Note: the PDK is modified. The flow below ran on ASAP7 with modified .lib files, in which the cells' delays, pin capacitances and power were randomly rescaled. The results are therefore not those of the original ASAP7. The other PDK files (.lef, .gds, wire RC) are unchanged.

## src/rtl/seq_divider32.sv

```systemverilog
// Multi-cycle restoring divider, one quotient bit per clock, start/busy/done handshake.
// Define SIGNED_DIV_EN to add the signed_op port and two's-complement sign correction.
module seq_divider32 #(
  parameter int WIDTH = 32
) (
  input  logic             clk,
  input  logic             rst_n,
  input  logic             start,
  input  logic [WIDTH-1:0] Dividend,
  input  logic [WIDTH-1:0] Divisor,
`ifdef SIGNED_DIV_EN
  input  logic             signed_op,
`endif
  output logic             busy,
  output logic             done,
  output logic [WIDTH-1:0] Quotient,
  output logic [WIDTH-1:0] Remainder,
  output logic             div_zero
);

  localparam int CW = $clog2(WIDTH);

  typedef enum logic [1:0] {S_IDLE, S_RUN, S_DONE} state_t;

  state_t           r_state, w_next;
  logic [CW-1:0]    r_cnt;
  logic [WIDTH-1:0] r_q, r_rem, r_div;
  logic [WIDTH-1:0] r_quotient, r_remainder;
  logic             r_div_zero;

  logic             w_accept, w_zero, w_last;
  logic [WIDTH-1:0] w_a_mag, w_b_mag;
  logic [WIDTH:0]   w_t, w_diff;
  logic             w_carry, w_unused_diff_msb;
  logic [WIDTH-1:0] w_q_next, w_rem_next, w_q_final, w_r_final;

  assign w_zero = (Divisor == '0);
  assign w_last = (r_cnt == CW'(WIDTH - 1));

  // NOTE: every output of a combinational block gets a default first, so no path can infer a latch.
  always_comb begin
    w_next   = r_state;
    w_accept = 1'b0;
    busy     = 1'b0;
    done     = 1'b0;
    case (r_state)
      S_IDLE: if (start) begin
        w_accept = 1'b1;
        w_next   = w_zero ? S_DONE : S_RUN;
      end
      S_RUN: begin
        busy = 1'b1;
        if (w_last) w_next = S_DONE;
      end
      S_DONE: begin
        done = 1'b1;
        if (start) begin
          w_accept = 1'b1;
          w_next   = w_zero ? S_DONE : S_RUN;
        end else begin
          w_next = S_IDLE;
        end
      end
      default: w_next = S_IDLE;
    endcase
  end

  // Trial subtraction as PartRem + ~Divisor + 1; carry-out means the divisor fits.
  assign w_t                              = {r_rem, r_q[WIDTH-1]};
  assign {w_carry, w_diff}                = {1'b0, w_t} + {1'b0, ~{1'b0, r_div}} + (WIDTH + 2)'(1);
  assign w_unused_diff_msb                = w_diff[WIDTH];
  assign w_rem_next                       = w_carry ? w_diff[WIDTH-1:0] : w_t[WIDTH-1:0];
  assign w_q_next                         = {r_q[WIDTH-2:0], w_carry};

`ifdef SIGNED_DIV_EN
  logic w_a_neg, w_b_neg, r_neg_q, r_neg_r;
  assign w_a_neg   = signed_op & Dividend[WIDTH-1];
  assign w_b_neg   = signed_op & Divisor[WIDTH-1];
  assign w_a_mag   = w_a_neg ? -Dividend : Dividend;
  assign w_b_mag   = w_b_neg ? -Divisor  : Divisor;
  assign w_q_final = r_neg_q ? -w_q_next   : w_q_next;
  assign w_r_final = r_neg_r ? -w_rem_next : w_rem_next;

  always_ff @(posedge clk) begin
    if (w_accept) begin
      r_neg_q <= w_a_neg ^ w_b_neg;
      r_neg_r <= w_a_neg;
    end
  end
`else
  assign w_a_mag   = Dividend;
  assign w_b_mag   = Divisor;
  assign w_q_final = w_q_next;
  assign w_r_final = w_rem_next;
`endif

  // NOTE: sequential state uses non-blocking assignments so every flop samples pre-edge values.
  always_ff @(posedge clk) begin
    if (!rst_n) begin
      r_state     <= S_IDLE;
      r_cnt       <= '0;
      r_quotient  <= '0;
      r_remainder <= '0;
      r_div_zero  <= 1'b0;
    end else begin
      r_state <= w_next;
      if (w_accept) begin
        r_cnt <= '0;
        if (w_zero) begin
          r_quotient  <= '1;
          r_remainder <= Dividend;
          r_div_zero  <= 1'b1;
        end
      end else if (r_state == S_RUN) begin
        r_cnt <= r_cnt + CW'(1);
        if (w_last) begin
          r_quotient  <= w_q_final;
          r_remainder <= w_r_final;
          r_div_zero  <= 1'b0;
        end
      end
    end
  end

  // NOTE: the working registers need no reset; they are always loaded on an accepted start before use.
  always_ff @(posedge clk) begin
    if (w_accept) begin
      r_q   <= w_a_mag;
      r_div <= w_b_mag;
      r_rem <= '0;
    end else if (r_state == S_RUN) begin
      r_q   <= w_q_next;
      r_rem <= w_rem_next;
    end
  end

  assign Quotient  = r_quotient;
  assign Remainder = r_remainder;
  assign div_zero  = r_div_zero;

endmodule

```

## config.mk

```make
export PLATFORM = asap7
export DESIGN_NAME = seq_divider32
export DESIGN_NICKNAME = d
export VERILOG_FILES = /design/src/rtl/seq_divider32.sv
export SDC_FILE = /design/constraint.sdc
export NUM_CORES = 1
export LEC_CHECK = 0
export BC_NLDM_LIB_FILES = /design/modified/asap7sc7p5t_AO_RVT_FF_nldm_211120.lib /design/modified/asap7sc7p5t_INVBUF_RVT_FF_nldm_220122.lib /design/modified/asap7sc7p5t_OA_RVT_FF_nldm_211120.lib /design/modified/asap7sc7p5t_SIMPLE_RVT_FF_nldm_211120.lib /design/modified/asap7sc7p5t_SEQ_RVT_FF_nldm_220123.lib
export BUFFER_PORTS_ARGS = -buffer_cell BUFx2_ASAP7_75t_R
export CELL_PAD_IN_SITES_DETAIL_PLACEMENT = 0
export CELL_PAD_IN_SITES_GLOBAL_PLACEMENT = 1
export CORE_ASPECT_RATIO = 0.9
export CORE_MARGIN = 2.5
export CORE_UTILIZATION = 30
export CORNER = BC
export DETAILED_ROUTE_END_ITERATION = 8
export PLACE_DENSITY = 0.63
export SLEW_MARGIN = 20
export SYNTH_ARGS = -nofsm -noshare
export SYNTH_HDL_FRONTEND = slang
export SYNTH_SLANG_ARGS = --single-unit
```

## constraint.sdc

```tcl
# times in ps, capacitances in fF
create_clock -name clk -period 450 [get_ports clk]
set_clock_uncertainty 15 [all_clocks]
set_input_delay 22.5 -clock clk [delete_from_list [all_inputs] [get_ports clk]]
set_output_delay 22.5 -clock clk [all_outputs]
set_load 5 [all_outputs]
```

## asap7_excerpts/config.mk

```make
# Excerpt of asap7/config.mk
# A value set with ?= is a default, which the design's own settings replace.
export DONT_USE_CELLS          = *x1p*_ASAP7* *xp*_ASAP7*
export DONT_USE_CELLS          += SDF* ICG*
export MIN_ROUTING_LAYER       ?= M2
export MIN_CLK_ROUTING_LAYER   ?= M4
export MAX_ROUTING_LAYER       ?= M7
```

## asap7_excerpts/tech.lef

```lef
# Excerpt of asap7/lef/asap7_tech_1x_201209.lef
LAYER M1
  TYPE ROUTING ;
  DIRECTION VERTICAL ;
  PITCH 0.036 ;
  WIDTH 0.018 ;
END M1
LAYER M2
  TYPE ROUTING ;
  DIRECTION HORIZONTAL ;
  WIDTH 0.018 ;
  PITCH 0.045 0.036 ;
END M2
LAYER M3
  TYPE ROUTING ;
  DIRECTION VERTICAL ;
  PITCH 0.036 ;
  WIDTH 0.018 ;
END M3
LAYER M4
  TYPE ROUTING ;
  DIRECTION HORIZONTAL ;
  PITCH 0.048 ;
  WIDTH 0.024 ;
END M4
LAYER M5
  TYPE ROUTING ;
  DIRECTION VERTICAL ;
  PITCH 0.048 ;
  WIDTH 0.024 ;
END M5
LAYER M6
  TYPE ROUTING ;
  DIRECTION HORIZONTAL ;
  PITCH 0.064 ;
  WIDTH 0.032 ;
END M6
LAYER M7
  TYPE ROUTING ;
  DIRECTION VERTICAL ;
  PITCH 0.064 ;
  WIDTH 0.032 ;
  TYPE ROUTING ;
  DIRECTION VERTICAL ;
END M7
# Excerpt of asap7/lef/asap7sc7p5t_28_R_1x_220121a.lef
SITE asap7sc7p5t
  CLASS CORE ;
  SIZE 0.054 BY 0.270 ;
END asap7sc7p5t
```

## asap7_excerpts/setRC.tcl

```tcl
# Excerpt of asap7/setRC.tcl
# kohm/um and fF/um, for estimates until the routed wires are extracted.
set_layer_rc -layer M2 -resistance 4.62311E-02 -capacitance 1.84542E-01
set_layer_rc -layer M3 -resistance 3.63251E-02 -capacitance 1.53955E-01
set_layer_rc -layer M4 -resistance 2.03083E-02 -capacitance 1.89434E-01
set_layer_rc -layer M5 -resistance 1.93005E-02 -capacitance 1.71593E-01
set_layer_rc -layer M6 -resistance 1.18619E-02 -capacitance 1.76146E-01
set_layer_rc -layer M7 -resistance 1.25311E-02 -capacitance 1.47030E-01
set_wire_rc -signal -resistance 3.23151E-02 -capacitance 1.73323E-01
set_wire_rc -clock -resistance 5.13971E-02 -capacitance 1.44549E-01
```

## asap7_excerpts/modified/cells.lib

```liberty
/* modified .lib: these are not the original PDK's values */
/* An excerpt, not the whole library; the values are the modified ones that the flow read. It holds,
   for a selection of cell families, the type with the most instances after synthesis of run 1. Some
   cells of the worst setup path after synthesis of run 1 are included. Delay tables are given for
   some arcs of that path, cut to the rows and columns near its slews and loads. Of an arc's
   conditions, only those that set its delay on the path are kept. Further tables are examples, with
   their first few index points only. All files have the units and conditions of the first.
   Everything else is left out. */
/* /design/modified/asap7sc7p5t_AO_RVT_FF_nldm_211120.lib (modified) */
library (asap7sc7p5t_AO_RVT_FF_nldm_211120) {
  delay_model : table_lookup;
  capacitive_load_unit (1,ff);
  leakage_power_unit : "1pW";
  time_unit : "1ps";
  voltage_unit : "1V";
  nom_voltage : 0.77;
  lu_table_template (delay_template_7x7_x1) {
    variable_1 : input_net_transition;
    variable_2 : total_output_net_capacitance;
  }
  power_lut_template (power_template_7x7_x1) {
    variable_1 : input_transition_time;
    variable_2 : total_output_net_capacitance;
  }
  cell (AO21x1_ASAP7_75t_R) {
    area : 0.08748;
    leakage_power () {
      value : 75.4539;
    }
    pin (Y) {
      direction : output;
      function : "(A1 * A2) + (B)";
      max_capacitance : 46.08;
      internal_power () {
        related_pin : "B";
        when : "(!A1 * !A2)";
        rise_power (power_template_7x7_x1) {
          index_1 ("5, 10");
          index_2 ("0.72, 1.44, 2.88");
          values ( \
            "0.189336, 0.198243, 0.205968", \
            "0.180245, 0.187574, 0.195569" \
          );
        }
      }
    }
    pin (A1) {
      direction : input;
      capacitance : 0.613808;
      rise_capacitance : 0.613808;
      fall_capacitance : 0.605481;
    }
    pin (A2) {
      direction : input;
      capacitance : 0.627831;
      rise_capacitance : 0.627831;
      fall_capacitance : 0.627661;
    }
    pin (B) {
      direction : input;
      capacitance : 0.628118;
      rise_capacitance : 0.62055;
      fall_capacitance : 0.628118;
    }
  }
  cell (AO221x2_ASAP7_75t_R) {
    area : 0.16038;
    pin (Y) {
      direction : output;
      function : "(A1 * A2) + (B1 * B2) + (C)";
      max_capacitance : 92.16;
      timing () {
        related_pin : "B2";
        timing_sense : positive_unate;
        timing_type : combinational;
        when : "(A1 * !A2 * B1 * !C)";
        cell_fall (delay_template_7x7_x1) {
          index_1 ("20, 40");
          index_2 ("2.88, 5.76, 11.52");
          values ( \
            "48.9636, 56.4123, 68.8728", \
            "57.8658, 65.2884, 77.7481" \
          );
        }
      }
    }
    pin (A1) {
      direction : input;
      capacitance : 0.518705;
      rise_capacitance : 0.511528;
      fall_capacitance : 0.518705;
    }
    pin (A2) {
      direction : input;
      capacitance : 0.484535;
      rise_capacitance : 0.48246;
      fall_capacitance : 0.484535;
    }
    pin (B1) {
      direction : input;
      capacitance : 0.564923;
      rise_capacitance : 0.564836;
      fall_capacitance : 0.564923;
    }
    pin (B2) {
      direction : input;
      capacitance : 0.53176;
      rise_capacitance : 0.53176;
      fall_capacitance : 0.527117;
    }
    pin (C) {
      direction : input;
      capacitance : 0.528658;
      rise_capacitance : 0.521435;
      fall_capacitance : 0.528658;
    }
  }
}
/* /design/modified/asap7sc7p5t_INVBUF_RVT_FF_nldm_220122.lib (modified) */
library (asap7sc7p5t_INVBUF_RVT_FF_nldm_211120) {
  lu_table_template (delay_template_7x7_x1) {
    variable_1 : input_net_transition;
    variable_2 : total_output_net_capacitance;
  }
  power_lut_template (power_template_7x7_x1) {
    variable_1 : input_transition_time;
    variable_2 : total_output_net_capacitance;
  }
  cell (BUFx2_ASAP7_75t_R) {
    area : 0.0729;
    leakage_power () {
      value : 99.1556;
    }
    pin (Y) {
      direction : output;
      function : "A";
      max_capacitance : 92.16;
    }
    pin (A) {
      direction : input;
      capacitance : 0.4097;
      rise_capacitance : 0.4097;
      fall_capacitance : 0.409461;
    }
  }
  cell (BUFx6f_ASAP7_75t_R) {
    area : 0.1458;
    pin (Y) {
      direction : output;
      function : "A";
      max_capacitance : 184.32;
      timing () {
        related_pin : "A";
        timing_sense : positive_unate;
        timing_type : combinational;
        cell_rise (delay_template_7x7_x1) {
          index_1 ("10, 20, 40");
          index_2 ("2.88, 5.76");
          values ( \
            "17.6022, 19.9345", \
            "21.1008, 23.4601", \
            "25.8938, 28.3193" \
          );
        }
      }
    }
    pin (A) {
      direction : input;
      capacitance : 0.946544;
      rise_capacitance : 0.946544;
      fall_capacitance : 0.94403;
    }
  }
  cell (INVx1_ASAP7_75t_R) {
    area : 0.04374;
    leakage_power () {
      value : 21.8529;
    }
    pin (Y) {
      direction : output;
      function : "!A";
      max_capacitance : 46.08;
      timing () {
        related_pin : "A";
        timing_sense : negative_unate;
        timing_type : combinational;
        cell_fall (delay_template_7x7_x1) {
          index_1 ("10, 20, 40");
          index_2 ("0.72, 1.44");
          values ( \
            "9.10206, 12.2225", \
            "11.4598, 15.6467", \
            "14.4006, 20.0457" \
          );
        }
      }
      internal_power () {
        related_pin : "A";
        rise_power (power_template_7x7_x1) {
          index_1 ("5, 10, 20");
          index_2 ("0.72, 1.44, 2.88");
          values ( \
            "0.149869, 0.154352, 0.158029", \
            "0.144299, 0.146996, 0.149726", \
            "0.146244, 0.147299, 0.148178" \
          );
        }
      }
    }
    pin (A) {
      direction : input;
      capacitance : 0.55381;
      rise_capacitance : 0.553779;
      fall_capacitance : 0.55381;
    }
  }
}
/* /design/modified/asap7sc7p5t_OA_RVT_FF_nldm_211120.lib (modified) */
library (asap7sc7p5t_OA_RVT_FF_nldm_211120) {
  lu_table_template (delay_template_7x7_x1) {
    variable_1 : input_net_transition;
    variable_2 : total_output_net_capacitance;
  }
  cell (OA21x2_ASAP7_75t_R) {
    area : 0.10206;
    leakage_power () {
      value : 161.014;
    }
    pin (Y) {
      direction : output;
      function : "(A1 * B) + (A2 * B)";
      max_capacitance : 92.16;
    }
    pin (A1) {
      direction : input;
      capacitance : 0.457584;
      rise_capacitance : 0.451489;
      fall_capacitance : 0.457584;
    }
    pin (A2) {
      direction : input;
      capacitance : 0.479883;
      rise_capacitance : 0.479883;
      fall_capacitance : 0.479832;
    }
    pin (B) {
      direction : input;
      capacitance : 0.470878;
      rise_capacitance : 0.470878;
      fall_capacitance : 0.465646;
    }
  }
  cell (OA31x2_ASAP7_75t_R) {
    area : 0.2187;
    pin (Y) {
      direction : output;
      function : "(A1 * B1) + (A2 * B1) + (A3 * B1)";
      max_capacitance : 92.16;
      timing () {
        related_pin : "A2";
        timing_sense : positive_unate;
        timing_type : combinational;
        cell_rise (delay_template_7x7_x1) {
          index_1 ("5, 10, 20");
          index_2 ("1.44, 2.88");
          values ( \
            "29.6108, 33.7612", \
            "31.5509, 35.7202", \
            "36.0497, 40.166" \
          );
        }
      }
    }
    pin (A1) {
      direction : input;
      capacitance : 0.722876;
      rise_capacitance : 0.709461;
      fall_capacitance : 0.722876;
    }
    pin (A2) {
      direction : input;
      capacitance : 0.726063;
      rise_capacitance : 0.714288;
      fall_capacitance : 0.726063;
    }
    pin (A3) {
      direction : input;
      capacitance : 0.857431;
      rise_capacitance : 0.857431;
      fall_capacitance : 0.856254;
    }
    pin (B1) {
      direction : input;
      capacitance : 0.411561;
      rise_capacitance : 0.411561;
      fall_capacitance : 0.405994;
    }
  }
}
/* /design/modified/asap7sc7p5t_SIMPLE_RVT_FF_nldm_211120.lib (modified) */
library (asap7sc7p5t_SIMPLE_RVT_FF_nldm_250407) {
  lu_table_template (delay_template_7x7) {
    variable_1 : input_net_transition;
    variable_2 : total_output_net_capacitance;
  }
  cell (AND3x1_ASAP7_75t_R) {
    area : 0.08748;
    cell_leakage_power : 51.5858;
    leakage_power () {
      value : 51.5858;
    }
    pin (Y) {
      direction : output;
      function : "(A * B * C)";
      max_capacitance : 46.08;
      timing () {
        related_pin : "A";
        timing_sense : positive_unate;
        timing_type : combinational;
        cell_rise (delay_template_7x7) {
          index_1 ("5, 10");
          index_2 ("0.72, 1.44, 2.88");
          values ( \
            "18.1189, 21.0637, 26.092", \
            "19.5634, 22.4917, 27.5123" \
          );
        }
      }
    }
    pin (A) {
      direction : input;
      capacitance : 0.450792;
      rise_capacitance : 0.450171;
      fall_capacitance : 0.450792;
    }
    pin (B) {
      direction : input;
      capacitance : 0.422588;
      rise_capacitance : 0.422588;
      fall_capacitance : 0.41488;
    }
    pin (C) {
      direction : input;
      capacitance : 0.445338;
      rise_capacitance : 0.445338;
      fall_capacitance : 0.4371;
    }
  }
  cell (MAJx2_ASAP7_75t_R) {
    area : 0.13122;
    cell_leakage_power : 140.326;
    leakage_power () {
      value : 140.326;
    }
    pin (Y) {
      direction : output;
      function : "(A * B) + (A * C) + (B * C)";
      max_capacitance : 92.16;
      timing () {
        related_pin : "A";
        timing_sense : positive_unate;
        timing_type : combinational;
        cell_rise (delay_template_7x7) {
          index_1 ("5, 10, 20");
          index_2 ("1.44, 2.88, 5.76");
          values ( \
            "19.5926, 22.6238, 27.8094", \
            "21.2954, 24.322, 29.4949", \
            "24.6638, 27.6814, 32.8423" \
          );
        }
      }
    }
    pin (A) {
      direction : input;
      capacitance : 0.462062;
      rise_capacitance : 0.462062;
      fall_capacitance : 0.461848;
    }
    pin (B) {
      direction : input;
      capacitance : 0.87549;
      rise_capacitance : 0.867755;
      fall_capacitance : 0.87549;
    }
    pin (C) {
      direction : input;
      capacitance : 0.753942;
      rise_capacitance : 0.752157;
      fall_capacitance : 0.753942;
    }
  }
  cell (NAND2x1_ASAP7_75t_R) {
    area : 0.08748;
    cell_leakage_power : 66.4507;
    leakage_power () {
      value : 66.4507;
    }
    pin (Y) {
      direction : output;
      function : "(!A) + (!B)";
      max_capacitance : 46.08;
    }
    pin (A) {
      direction : input;
      capacitance : 0.917133;
      rise_capacitance : 0.917133;
      fall_capacitance : 0.888513;
    }
    pin (B) {
      direction : input;
      capacitance : 0.918467;
      rise_capacitance : 0.917099;
      fall_capacitance : 0.918467;
    }
  }
  cell (NAND2x2_ASAP7_75t_R) {
    area : 0.1458;
    pin (Y) {
      direction : output;
      function : "(!A) + (!B)";
      max_capacitance : 92.16;
      timing () {
        related_pin : "A";
        timing_sense : negative_unate;
        timing_type : combinational;
        cell_rise (delay_template_7x7) {
          index_1 ("20, 40, 80");
          index_2 ("2.88, 5.76, 11.52");
          values ( \
            "14.3618, 18.3916, 25.9847", \
            "19.1122, 24.367, 32.8467", \
            "26.0188, 32.9268, 44.0375" \
          );
        }
      }
    }
    pin (A) {
      direction : input;
      capacitance : 1.78423;
      rise_capacitance : 1.78423;
      fall_capacitance : 1.73076;
    }
    pin (B) {
      direction : input;
      capacitance : 1.8885;
      rise_capacitance : 1.88526;
      fall_capacitance : 1.8885;
    }
  }
  cell (NOR2x1_ASAP7_75t_R) {
    area : 0.08748;
    cell_leakage_power : 36.2396;
    leakage_power () {
      value : 36.2396;
    }
    pin (Y) {
      direction : output;
      function : "(!A * !B)";
      max_capacitance : 46.08;
      timing () {
        related_pin : "A";
        timing_sense : negative_unate;
        timing_type : combinational;
        cell_rise (delay_template_7x7) {
          index_1 ("5, 10, 20");
          index_2 ("0.72, 1.44");
          values ( \
            "9.95342, 12.7246", \
            "11.7413, 14.6009", \
            "14.0446, 17.4541" \
          );
        }
      }
    }
    pin (A) {
      direction : input;
      capacitance : 0.708136;
      rise_capacitance : 0.684288;
      fall_capacitance : 0.708136;
    }
    pin (B) {
      direction : input;
      capacitance : 0.717724;
      rise_capacitance : 0.717724;
      fall_capacitance : 0.71645;
    }
  }
  cell (OR3x1_ASAP7_75t_R) {
    area : 0.08748;
    cell_leakage_power : 85.1838;
    leakage_power () {
      value : 85.1838;
    }
    pin (Y) {
      direction : output;
      function : "(A) + (B) + (C)";
      max_capacitance : 46.08;
    }
    pin (A) {
      direction : input;
      capacitance : 0.464123;
      rise_capacitance : 0.464123;
      fall_capacitance : 0.463252;
    }
    pin (B) {
      direction : input;
      capacitance : 0.435363;
      rise_capacitance : 0.427037;
      fall_capacitance : 0.435363;
    }
    pin (C) {
      direction : input;
      capacitance : 0.45885;
      rise_capacitance : 0.449546;
      fall_capacitance : 0.45885;
    }
  }
  cell (OR4x1_ASAP7_75t_R) {
    area : 0.10206;
    pin (Y) {
      direction : output;
      function : "(A) + (B) + (C) + (D)";
      max_capacitance : 46.08;
      timing () {
        related_pin : "D";
        timing_sense : positive_unate;
        timing_type : combinational;
        cell_fall (delay_template_7x7) {
          index_1 ("10, 20");
          index_2 ("1.44, 2.88, 5.76");
          values ( \
            "46.0538, 53.483, 66.0012", \
            "48.4461, 55.875, 68.3704" \
          );
        }
      }
    }
    pin (A) {
      direction : input;
      capacitance : 0.46642;
      rise_capacitance : 0.46642;
      fall_capacitance : 0.46532;
    }
    pin (B) {
      direction : input;
      capacitance : 0.435688;
      rise_capacitance : 0.427522;
      fall_capacitance : 0.435688;
    }
    pin (C) {
      direction : input;
      capacitance : 0.434757;
      rise_capacitance : 0.425763;
      fall_capacitance : 0.434757;
    }
    pin (D) {
      direction : input;
      capacitance : 0.447615;
      rise_capacitance : 0.437836;
      fall_capacitance : 0.447615;
    }
  }
  cell (XNOR2x2_ASAP7_75t_R) {
    area : 0.16038;
    cell_leakage_power : 131.21;
    leakage_power () {
      value : 131.21;
    }
    pin (Y) {
      direction : output;
      function : "(A * B) + (!A * !B)";
      max_capacitance : 92.16;
      timing () {
        related_pin : "A";
        timing_sense : non_unate;
        timing_type : combinational;
        cell_rise (delay_template_7x7) {
          index_1 ("5, 10, 20");
          index_2 ("1.44, 2.88");
          values ( \
            "22.8088, 25.303", \
            "24.0798, 26.5799", \
            "26.3042, 28.8011" \
          );
        }
      }
    }
    pin (A) {
      direction : input;
      capacitance : 0.76839;
      rise_capacitance : 0.763839;
      fall_capacitance : 0.76839;
    }
    pin (B) {
      direction : input;
      capacitance : 0.720181;
      rise_capacitance : 0.720181;
      fall_capacitance : 0.651934;
    }
  }
}
/* /design/modified/asap7sc7p5t_SEQ_RVT_FF_nldm_220123.lib (modified) */
library (asap7sc7p5t_SEQ_RVT_FF_nldm_220123) {
  lu_table_template (delay_template_7x7) {
    variable_1 : input_net_transition;
    variable_2 : total_output_net_capacitance;
  }
  power_lut_template (passive_power_template_7x1) {
    variable_1 : input_transition_time;
  }
  cell (DFFHQNx1_ASAP7_75t_R) {
    area : 0.2916;
    leakage_power () {
      value : 152.205;
    }
    pin (QN) {
      direction : output;
      function : "IQN";
      max_capacitance : 46.08;
      timing () {
        related_pin : "CLK";
        timing_sense : non_unate;
        timing_type : rising_edge;
        cell_rise (delay_template_7x7) {
          index_1 ("5, 10, 20");
          index_2 ("1.44, 2.88");
          values ( \
            "48.5829, 55.7181", \
            "50.5913, 57.7346", \
            "54.0048, 61.1386" \
          );
        }
      }
    }
    pin (CLK) {
      direction : input;
      capacitance : 0.50113;
      rise_capacitance : 0.496751;
      fall_capacitance : 0.50113;
      internal_power () {
        when : "(!D * !QN)";
        fall_power (passive_power_template_7x1) {
          index_1 ("5, 10");
          values ( \
            "1.1314, 1.12227" \
          );
        }
      }
    }
    pin (D) {
      direction : input;
      capacitance : 0.596496;
      rise_capacitance : 0.596496;
      fall_capacitance : 0.594486;
    }
    ff (IQN,IQNN) {
      clocked_on : "CLK";
      next_state : "!D";
    }
  }
}
```

(results with the modified .lib)
# After elaboration in Yosys (flattened, before gate mapping)
# Index checks and enable logic that the tools add are counted.
[totals]
memories = 0
output_inout_bits = 67
ramBits = 0
latch_bits = 0
input_bits = 67
mem_bits_ro = 0
wordCells = 51
register_bits = 168
[op_classes]
div_mod_pow = 0
add_sub_neg = 3
eq_ne = 6
bitwise = 2
n_reduce_logical = 8
order_cmp = 0
n_mul = 0
shifts = 0
mux = 24
[ops]
columns = ["cell", "count"]
rows = [
  ["two-way mux 32 bit", 11],
  ["adder 33 x 33 -> 34 bit", 1],
  ["adder 34 x 1 -> 34 bit (second input constant)", 1],
  ["inverter 32 -> 33 bit", 1],
  ["logical NOT 32 bit", 1],
  ["two-way mux 1 bit", 8],
  ["two-way mux 2 bit", 4],
  ["case mux 2 bit (3 select lines)", 1],
  ["adder 5 x 1 -> 5 bit (second input constant)", 1],
  ["equality test 5 bit (second input constant)", 1],
  ["!= test 2 bit (second input constant)", 2],
  ["nonzero test 2 bit", 2],
  ["OR reduction 2 bit", 2],
  ["AND reduction 3 bit", 1],
  ["equality test 2 x 1 -> 1 bit (second input constant)", 1],
  ["equality test 2 bit (second input constant)", 1],
  ["logical NOT 2 bit", 1],
  ["!= test 2 x 1 -> 1 bit (second input constant)", 1],
  ["AND reduction 2 bit", 1],
  ["inverter 1 bit", 1],
]

# Longest topological paths before layout
# Gate-level depths: netlist of run 1.
[logic_depth]
depth_word = 7
depth_mapped = 12
ltp_nobuf = 11

# Least setup slack after synthesis of run 1
# Ideal clock, no wire load.
[synth_path]
path_type = "reg2reg"
from = "reg r_rem[0]"
to = "reg r_remainder[28], in the netlist Remainder[28]"
arrival_ps = 402.0
setup_ps = 19.8
path_buffers = 1
path_stages_with_launch = 11
path_slack_ps = 13.2
t_required_ps = 415.2
cell_sequence = "DFFHQNx1 INVx1 OA211x2 OA31x2 OA21x2 OR4x1 AO221x2 NAND2x2 BUFx6f AO221x1 OA31x2"
[synth_between]
elab_chain_cells = 6
[synth_lines]
columns = ["item", "line_no", "source"]
rows = [
  ["from (decl)", "27", "logic [WIDTH-1:0] r_q, r_rem, r_div;"],
  ["from (signal assigned)", "133", "r_rem <= w_rem_next;"],
  ["adder 33 x 33 -> 34 bit", "70", "assign {w_carry, w_diff} = {1'b0, w_t} + {1'b0, ~{1'b0, r_div}} + (WIDTH + 2)'(1);"],
  ["adder 34 x 1 -> 34 bit", "70", ""],
  ["two-way mux 32 bit", "72", "assign w_rem_next = w_carry ? w_diff[WIDTH-1:0] : w_t[WIDTH-1:0];"],
  ["two-way mux 32 bit", "116", "if (w_last) begin"],
  ["two-way mux 32 bit", "114", "end else if (r_state == S_RUN) begin"],
  ["two-way mux 32 bit", "107", "if (w_accept) begin"],
  ["to (signal assigned)", "111", "r_remainder <= Dividend;"],
  ["to (signal assigned)", "118", "r_remainder <= w_r_final;"],
  ["to (decl)", "28", "logic [WIDTH-1:0] r_quotient, r_remainder;"],
]
# Every way passes these cells. The select of a mux whose other input is x is not followed.
# A chain may end at the register's enable or synchronous reset.

# Worst setup path in the final report of run 1
[layout_path]
from = "reg r_div[11]"
to = "reg r_rem[23]"
[layout_between]
elab_chain_cells = 4
[layout_lines]
columns = ["item", "line_no", "source"]
rows = [
  ["from (decl)", "27", ""],
  ["from (signal assigned)", "129", "r_div <= w_b_mag;"],
  ["inverter 32 -> 33 bit", "70", ""],
  ["adder 33 x 33 -> 34 bit", "70", ""],
  ["adder 34 x 1 -> 34 bit", "70", ""],
  ["two-way mux 32 bit", "72", ""],
]
# Every way passes these cells.

# The excerpt's cells in the synthesized netlist of run 1
[synth_cells_by_type]
columns = ["cell_type", "count", "total_area_um2"]
rows = [
  ["INVx1", 196, 8.573],
  ["DFFHQNx1", 168, 48.989],
  ["AO21x1", 107, 9.360],
  ["AND3x1", 90, 7.873],
  ["BUFx2", 85, 6.196],
  ["OA21x2", 59, 6.022],
  ["XNOR2x2", 52, 8.340],
  ["OR3x1", 42, 3.674],
  ["NAND2x1", 35, 3.062],
  ["NOR2x1", 29, 2.537],
  ["OA31x2", 17, 3.718],
  ["OR4x1", 12, 1.225],
  ["MAJx2", 10, 1.312],
  ["BUFx6f", 4, 0.583],
  ["AO221x2", 1, 0.160],
  ["NAND2x2", 1, 0.146],
  ["types not in the excerpt (28)", 368, 45.067],
  ["total", 1276, 156.837],
]

# Cell delays on the worst setup path before layout of run 1
# Ideal clock, no wire load.
[synth_launch]
path_type = "reg2reg"
launch_clk_at_ps = 0.0
[synth_arcs]
columns = ["cell_type", "arc", "edges", "in_slew_ps", "fanout", "load_cap_fF", "cell_delay_ps", "out_arrival_ps"]
rows = [
  ["DFFHQNx1", "CLK to QN", "rise to rise", 0.0, 3, 2.45, 51.6, 51.6],
  ["INVx1", "A to Y", "rise to fall", 30.6, 3, 1.17, 16.1, 67.7],
  ["OA211x2", "B to Y", "fall to fall", 19.7, 2, 1.32, 45.5, 113.2],
  ["OA31x2", "A3 to Y", "fall to fall", 16.7, 5, 3.69, 35.5, 148.7],
  ["OA21x2", "A2 to Y", "fall to fall", 23.2, 2, 1.30, 33.1, 181.9],
  ["OR4x1", "D to Y", "fall to fall", 12.3, 5, 3.22, 55.5, 237.4],
  ["AO221x2", "B2 to Y", "fall to fall", 35.3, 6, 4.57, 60.1, 297.5],
  ["NAND2x2", "A to Y", "fall to rise", 29.0, 4, 3.27, 17.1, 314.6],
  ["BUFx6f", "A to Y", "rise to rise", 19.3, 10, 4.33, 22.1, 336.6],
  ["AO221x1", "A1 to Y", "rise to rise", 11.1, 1, 0.71, 33.8, 370.5],
  ["OA31x2", "A2 to Y", "rise to rise", 15.3, 1, 0.60, 31.5, 402.0],
]
[synth_path_end]
arrival_ps = 402.0
t_required_ps = 415.2
path_slack_ps = 13.2

(results with the modified .lib)
==> results of run 1 <==
## critical path, cell delays in order, from the launching register on
cell      delay [ps]
DFFHQNx1          61
OA211x2           58
AO21x1            35
OA21x2            32
OR4x1             48
AO221x2           58
NAND2x2           30
BUFx6f            28
OR3x1             24
AO32x1            30
## power by group through the flow
| stage | clock (µW) | sequential, µW | combinational [µW] |
|---|---|---|---|
| finish | 600 | 994 | 417 |
| global route | 627 | 996 | 433 |
| CTS | 607 | 995 | 414 |
| detailed placement | 0 | 1020 | 381 |
| global placement | 0 | 1020 | 380 |
| floorplan | 0 | 1020 | 319 |
## flip-flops by register name, summed over array words and instances, names as in the netlist
register and count:
r_state 2, r_div 32, div_zero 1, r_cnt 5, r_q 32, Quotient 32
r_rem 32, Remainder 32
## cells by family after synthesis
logic type | count (synthesis)
xor gates and xnor gates | 70
adders and majority gates | 11
DFF | 168
AOI/OAI and AO/OA | 398
and+or+nand+nor | 330
buffers and inverters | 299
## final cells by class
| class | count | area, µm² |
|---|---|---|
| Fill cell | 2574 | 319.7 |
| Multi-Input combinational cell | 810 | 91.56 |
| Sequential cell | 168 | 48.99 |
| Timing Repair Buffer | 396 | 30.90 |
| Inverter | 203 | 8.996 |
| Clock buffer | 19 | 5.657 |
| Tap cell | 158 | 4.607 |
| Clock inverter | 13 | 2.143 |
## per-layer routing
metal  wire, µm  up-vias  global-route usage [%]  share of wire, %
M6            0        0                       0                 0
M2         2028     7617                   16.72                41
M1            -     5131                       -                 -
M4          377      114                   2.115               7.7
M7            0        -                       0                 0
M3         2322      718                   14.80                47
M5          170        0                   1.879               3.5
## timing repair
item / CTS / global route
setup endpoints to repair: 0 / 14
setup buffers: 0 / 3
endpoints found under the hold margin: 93 / 1
hold buffers: 171 / 1
resized for setup: 0 / 2
## cells in the mapped netlist (37+ instances only)
cell type	n	area (µm²)
AND3x1	90	7.873
OR3x1	42	3.674
XNOR2x2	52	8.340
AO32x1	58	6.765
INVx1	196	8.573
BUFx2	85	6.197
AND2x2	56	4.899
OA211x2	37	4.316
AO221x1	46	6.707
DFFHQNx1	168	48.99
AO21x1	107	9.360
OA21x2	59	6.022
## how the worst min path moves through the flow
stage,to,slack [ps],start,cells after the start
detailed placement,r_div[2],36,Divisor[2],2
CTS,r_div[29],0.4,Divisor[29],5
global placement,r_div[2],35,Divisor[2],2
finish,r_div[19],2,Divisor[19],5
global route,r_div[15],2,Divisor[15],5
floorplan,r_div[19],16,Divisor[19],1
## layout by cell type, fill, tap and decap left out, drive strengths merged, types with 37 or more instances in the layout
cell type,count
NAND2,37
INV,212
DFFHQN,168
BUF,415
AND2,56
AO32,58
OA211,37
AO21,108
XNOR2,68
OA21,59
OR3,42
AND3,91
AO221,47
## per-stage QoR
step	setup WS, ps	cell area, µm²
floorplan	13.23	156.8
global placement	7.670	171.7
detailed placement	4.813	172.0
CTS	7.541	192.3
global route	-0.8176	192.9
finish	10.34	192.9
==> results.toml, run 1 <==
[yosys]
ys_seq_area_share_pct = 31.24
synth-seq-cells = 168
synthFlopType = "DFFHQNx1"
syn_nets = 1344
yosys.cell_types.count = 44
synth_compound_area_share_pct = 30.45
synthAdderAreaFrac_pct = 0.9668
synth_comb_area_leader = "compound AO/OA/AOI/OAI gates"
yosysWarnings = 1
syn_area_um2 = 156.8
synthSimpleGateAreaFrac_pct = 19.52
syn_inst = 1276
syn_avg_cell_area_um2 = 0.1229
synth-xor-area-share_pct = 7.307
postSynth.asyncResetShare_pct = 0

[power]
clockPowerShare_pct = 29.8
switching_share_pct = 22.31
combPwrFrac_pct = 20.7
pwr-share-seq_pct = 49.5
power_uw = 2011
intPower_uw = 1562
power.switching_uw = 448.6
peakVddDrop_mv = 3.417
powerDensity_mw_per_mm2 = 10430
p_leak_uw = 0.1380

[worst_setup_path]
cp-start-kind = "flop"
r2r_slack_ps = 10
reg2reg_depth = 9
end_kind = "flop"
cp-endpoint = "r_rem[23]"
worstReg2RegEnd = "r_rem[23]"
cp.required_ps = 496
path_class = "flop to flop"
cp.arrival_ps = 485
crit_fanout = 11
crit_start = "r_div[11]"
r2r-start = "r_div[11]"

[drt]
dr.pass1.iters = 4
drc = 0
via_count = 13580
ant_nets = 0
drt-initial-drc-count = 330
routedWlPerCell_um = 2.771
wirelength_mm = 4.897
via_per_inst = 7.685

[floorplanning]
die_width_um = 29.10
die_h_um = 26.69
die_area_um2 = 776.7
core_area_um2 = 512.6
num_rows = 79
ioPinCount = 134
start_util_pct = 30.60

[global_routing]
grt_max_degree = 54
grt_pass1_wl_mm = 7.108
grt.total_usage_pct = 7.335
overflow = 0
first_global_vias = 12270

[timing]
whs_ps = 1.645
worst_pin_slew_ps = 174.0
hold_viol = 0
slew_violations = 0
grt_setup_unrepaired = "yes"
post-route-min-period_ps = 439.7
maxSlewHeadroom_pct = 45.64
final-setup-viol-count = 0
fmax_mhz = 2275
finalCritPeriodShare_pct = 97.70
tns_ps = 0

[clock_network]
numClockSinks = 168
tritoncts = "built"
insertion_delay_ps = 79
clk_pin_slew_ps = 17
clockRootBuffer = "BUFx8"
cts_made_buffers = 17
cts.path.max_buffers = 2
htreeDepth = 4

[finish]
n_antenna_cell = 0
final_util_pct = 37.62
drive_gt1_share_pct = 43.57
area_growth_pct = 22.96
finalNonFillerCells = 1767
final_nets = 1664

[flow_run]
cap_violations = 0

[place]
place.gp.congestion = 0.5619
hpwl_mm = 3.665
portBuffers = 133
dp.cells = 1559

[hold_path]
worst_hold_path_type = "primary input to flop"

[outcome]
outcome = "finished clean"
Note: power is estimated with default switching activity, not from simulation.
==> run 2, diff against run 1 <==
Settings changed: ABC_AREA set to 1.
(results with the modified .lib)
==> run 2 against run 1 <==
  * Register-to-register slack improved by 46 ps
  * Clock power fell by 2%
  * Worst hold slack improved by 1.7 ps
  * Die area rose by 4.5%
  * Worst setup slack improved by 46 ps
  * Synthesized area rose by 5.4%
  * Power rose by 65%
==> results.toml, run 2 <==
[finish]
finalNonFillerCells = 1845
final_common_cell = "NAND2x1"
drive_gt1_share_pct = 26.62
layout_common_cells = "291 x NAND2x1, 273 x BUFx2, 259 x INVx1"
fin_area_um2 = 191.2
final_nets = 1738
final_util_pct = 35.42
fillers = 2794
area_growth_pct = 15.61
n_antenna_cell = 0

[worst_setup_path]
critPathSlowestCell = "BUFx3"
crit_fanout = 32
cp_cell_sequence = "INVx1, NAND2x1, NAND2x1, INVx1, NAND2x1, NAND3x1, NAND2x1, NAND2x1, NAND2x1, NAND2x1, NAND2x1, NAND2x2, BUFx3, NAND3x1, NAND3x1, AOI21x1"
cp.arrival_ps = 437
crit_top_cell = "NAND2x1"
end_kind = "flop"
path_class = "flop to flop"
cp.required_ps = 494
critPathMaxStageDelay_ps = 65
cp-start-kind = "flop"

[yosys]
syn_area_um2 = 165.4
syn_avg_cell_area_um2 = 0.1145
synth_common_cells = "292 x NAND2x1, 259 x INVx1, 168 x DFFHQNx1, 131 x NOR2x1, 97 x AO21x1"
ys_seq_area_share_pct = 29.62
yosysWarnings = 1
yosysTopAreaCell = "DFFHQNx1"
synth.most_common_cell = "NAND2x1"
synth-seq-cells = 168
synth_area_leaders = "DFFHQNx1 30%, NAND2x1 15%, NAND3x1 7.0%"
syn_nets = 1512
synthFlopType = "DFFHQNx1"
synth_top_area_share_pct = 29.62
yosys.cell_types.count = 36
syn_inst = 1444
postSynth.asyncResetShare_pct = 0

[place]
dp.cells = 1673
hpwl_mm = 3.180
place.gp.congestion = 0.5441
portBuffers = 133
place_area_um2 = 174.1

[timing]
slew_violations = 0
grt_setup_unrepaired = "no"
hold_viol = 0
post-route-min-period_ps = 393.6
worst_pin_slew_ps = 232.1
tns_ps = 0
final-setup-viol-count = 0
finalCritPeriodShare_pct = 87.47
fmax_mhz = 2541
maxSlewHeadroom_pct = 27.46

[clock_network]
clk_pin_slew_ps = 14
cts.path.max_buffers = 2
cts_setup_buffers = 0
clockRootBuffer = "BUFx8"
cts_made_buffers = 17
htreeDepth = 4
numClockSinks = 168
tritoncts = "built"
insertion_delay_ps = 77

[floorplanning]
start_util_pct = 30.64
die_h_um = 27.27
die_width_um = 29.75
num_rows = 81
die_area_um2 = 811.3
core_area_um2 = 539.7
ioPinCount = 134

[flow_run]
cap_violations = 0

[global_routing]
overflow = 0
grt_max_degree = 70
grt_pass1_wl_mm = 6.073
first_global_vias = 11080
grt.total_usage_pct = 5.935

[drt]
drc = 0
routedWlPerCell_um = 2.169
drt-initial-drc-count = 194
via_count = 11790
ant_nets = 0
wirelength_mm = 4.002
via_per_inst = 6.389
dr.pass1.iters = 4

[power]
peakVddDrop_mv = 6.165
powerDensity_mw_per_mm2 = 17330
p_leak_uw = 0.1176

[hold_path]
worst_hold_path_type = "primary input to flop"

[outcome]
outcome = "finished clean"
==> run 2: cell count changes after synthesis, sizes merged, moves of 23 or more <==
| cell | change |
|---|---|
| OA211 | -37 |
| INV | +89 |
| NOR2 | +104 |
| AND4 | -23 |
| OR3 | -42 |
| NAND3 | +68 |
| AO32 | -58 |
| AND2 | -30 |
| OA21 | -53 |
| AOI21 | +27 |
| OAI22 | +23 |
| OAI21 | +42 |
| NAND2 | +260 |
| AND3 | -50 |
==> run 2: routing by layer <==
metal | wire length (µm) | global-route usage (%) | up-vias
M2 | 1718 | 13.44 | 6342
M7 | 0 | 0 | -
M4 | 307 | 2.367 | 97
M1 | - | - | 4916
M6 | 0 | 0 | 0
M3 | 1822 | 11.49 | 433
M5 | 155 | 1.614 | 0
==> run 2: cells by family after synthesis <==
| logic type | share of synthesized area [%] |
|---|---|
| AND/OR/NAND/NOR | 34.25 |
| buffers and inverters | 12.33 |
| AO/OA/AOI/OAI | 18.15 |
| flip-flops | 29.62 |
| XOR/XNOR | 5.440 |
| adder cells (fa/ha/maj) | 0.2028 |
==> run 2: final cells by class <==
class	count	area, µm²	share of cell area, %
Clock inverter	12	1.108	0.5796
Tap cell	162	4.724	2.471
Timing Repair Buffer	286	21.16	11.07
Multi-Input combinational cell	905	96.05	50.24
Clock buffer	20	5.774	3.020
Sequential cell	168	48.99	25.63
Inverter	292	13.37	6.994
==> run 2: path summary, 6_finish.rpt <==
kind / cells after the start / startpoint / slack (ps) / end
max: 16 / r_rem[1] / 56 / Remainder[25]
min reg2reg: 2 / r_cnt[3] / 45 / r_cnt[3]
max reg2reg: 16 / r_rem[1] / 56 / Remainder[25]
min: 5 / Dividend[15] / 3 / r_q[15]
==> run 2: worst max-delay path: cells and delay by family (launching register included) <==
| family | cells | cell delay, ps |
|---|---|---|
| DFF | 1 | 65 |
| AOI/OAI and AO/OA | 1 | 17 |
| and+or+nand+nor | 12 | 165 |
| buffers and inverters | 3 | 96 |
==> run 2: report_power, final <==
group / switching [µW] / internal [µW] / total, µW
Combinational: 755 / 832 / 1590
Clock: 241 / 348 / 589
Sequential: 76.1 / 1060 / 1140
Total: 1070 / 2240 / 3310
==> run 2: metrics by stage <==
step / power [µW] / hold slack [ps] / setup WS [ps]
after global placement: 2733 / 36.17 / 70.29
after CTS: 3332 / 0.003463 / 60.15
final: 3314 / 3.364 / 56.39
after floorplan: 2609 / 18.02 / 117.7
after global routing: 3419 / 0.1813 / 40.95
after detailed placement: 2735 / 36.35 / 68.55
==> run 2: repair_timing <==
item,in CTS,in global routing
gates resized for setup,0,0
hold buffers,140,0
hold endpoints to repair,96,0
==> run 3, diff against run 2 <==
Settings changed: CORE_UTILIZATION 30 to 42, PLACE_DENSITY 0.63 to 0.82.
(results with the modified .lib)
==> run 3 against run 2 <==
  * Die area decreased by 24%
  * Global-route usage increased by 1.6 points
  * Combinational power about the same
  * Utilization increased by 15 points
  * Power decreased by 3.1%
  * Highest routed layer unchanged
==> results.toml, run 3 (synthesized netlist as in run 2, its figures left out) <==
[timing]
final-setup-viol-count = 0
worst_slack_ps = 32.91
maxSlewHeadroom_pct = 27.47
slew_violations = 0
finalCritPeriodShare_pct = 92.69
fmax_mhz = 2398
grt_setup_unrepaired = "no"
tns_ps = 0
post-route-min-period_ps = 417.1
hold_viol = 0
worst_pin_slew_ps = 232.1

[power]
p_leak_uw = 0.1180
powerDensity_mw_per_mm2 = 16660
peakVddDrop_mv = 5.930

[floorplanning]
num_rows = 68
die_width_um = 25.92
core_area_um2 = 382.7
ioPinCount = 134
start_util_pct = 43.21
die_h_um = 23.82
die_area_um2 = 617.4

[hold_path]
whs_endpoint = "r_div[10]"
holdCritStartpoint = "Divisor[10]"
worst_hold_path_type = "primary input to flop"
min_delay_path_depth = 6

[place]
dpl_worst_slack_ps = 39.36
portBuffers = 133
hpwl_mm = 2.964
place.gp.congestion = 0.5775
place_area_um2 = 173.2

[clock_network]
cts.path.max_buffers = 2
tritoncts = "built"
numClockSinks = 168
insertion_delay_ps = 88
clk_pin_slew_ps = 20
cts_made_buffers = 17
clockRootBuffer = "BUFx4"
htreeDepth = 4
cts_setup_buffers = 0

[global_routing]
first_global_vias = 11610
overflow = 0
grt.total_usage_pct = 7.520
grt_pass1_wl_mm = 5.978
grt_max_degree = 64

[worst_setup_path]
r2r-start = "r_rem[22]"
cp.required_ps = 502
critPathSlowestCell = "DFFHQNx1"
cp_num_buf_inv = 1
cpLargestDelayFamily = "simple AND/OR/NAND/NOR gates"
path_class = "flop to flop"
crit_fanout = 34
crit_top_cell = "NAND2x1"
reg2reg_depth = 11
cp.arrival_ps = 469
worstReg2RegEnd = "Remainder[24]"
r2r_slack_ps = 33
cp_cell_sequence = "XNOR2x2, NAND2x1, NOR2x1, NAND2x1, INVx1, AND3x1, NAND2x2, NAND2x2, NAND2x1, NAND3x1, AOI21x1"
cp-start-kind = "flop"
end_kind = "flop"
critPathMaxStageDelay_ps = 69

[finish]
n_antenna_cell = 0
area_growth_pct = 16.58
final_nets = 1787
fin_area_um2 = 192.8
final_common_cell = "BUFx2"
drive_gt1_share_pct = 28.70
layout_common_cells = "323 x BUFx2, 291 x NAND2x1, 259 x INVx1"

[drt]
ant_nets = 0
via_per_inst = 6.528
routedWlPerCell_um = 2.067
wirelength_mm = 3.861
via_count = 12190
dr.pass1.iters = 4
drt-initial-drc-count = 149
drc = 0

[outcome]
outcome = "finished clean"

[flow_run]
cap_violations = 0
## run 3: cell types whose count changed in the layout (fill, tap and decap cells not counted), moves of 2 or more
cell	previous run	this run
BUFx10	0	16
BUFx16f	16	0
INVx3	5	3
BUFx5	2	0
BUFx2	273	323
## run 3: timing repair
item                                   4_1_cts  5_1_grt
endpoints found under the hold margin       97        5
hold buffers                               185        5
gates resized for setup                      0        0
## run 3: worst max-delay path by stage
stage	startpoint	endpoint	slack, ps	cells past startpoint
floorplan	r_state[0]	Quotient[23]	118	14
global placement	r_rem[0]	Quotient[0]	45	16
detailed placement	r_rem[1]	Quotient[0]	39	16
CTS	r_rem[1]	Quotient[0]	40	16
global route	r_rem[1]	Quotient[0]	19	16
finish	r_rem[22]	Remainder[24]	33	11
## run 3: area by class of cell
| class | count | area [µm²] |
|---|---|---|
| fill | 2005 | 189.9 |
| multi-input combinational | 905 | 96.05 |
| sequential | 168 | 48.99 |
| timing repair buffer | 335 | 24.65 |
| inverter | 292 | 13.37 |
| tap | 136 | 3.966 |
| clock buffer | 19 | 3.835 |
| clock inverter | 13 | 1.925 |
## run 3: tightest hold or removal path: stages
cell,delay [ps]
BUFx2,15
BUFx2,17
BUFx2,17
INVx1,10
NOR2x1,13
AO21x1,22
## run 3: metal layers
| metal | GRT usage [%] | vias to the layer above | routed length (µm) |
|---|---|---|---|
| M3 | 15.12 | 561 | 1831 |
| M2 | 16.68 | 6516 | 1521 |
| M1 | - | 5014 | - |
| M5 | 1.852 | 0 | 140 |
| M4 | 2.776 | 103 | 367 |
| M6 | 0 | 0 | 0 |
| M7 | 0 | - | 0 |
## run 3: per-stage QoR
stage / hold slack [ps] / cells / power [µW] / util [%]
finish: 3.891 / 1868 / 3212 / 50.38
global route: 1.713 / 1868 / 3306 / 50.38
CTS: 0.1360 / 1863 / 3217 / 50.28
detailed placement: 36.25 / 1646 / 2740 / 45.25
global placement: 36.19 / 1646 / 2736 / 45.25
floorplan: 18.02 / 1444 / 2609 / -
## run 3: power breakdown
| group | internal [µW] | switching, µW | total [µW] |
|---|---|---|---|
| logic | 836 | 775 | 1610 |
| registers | 1060 | 73.7 | 1130 |
| clock network | 239 | 231 | 470 |
| total | 2130 | 1080 | 3210 |
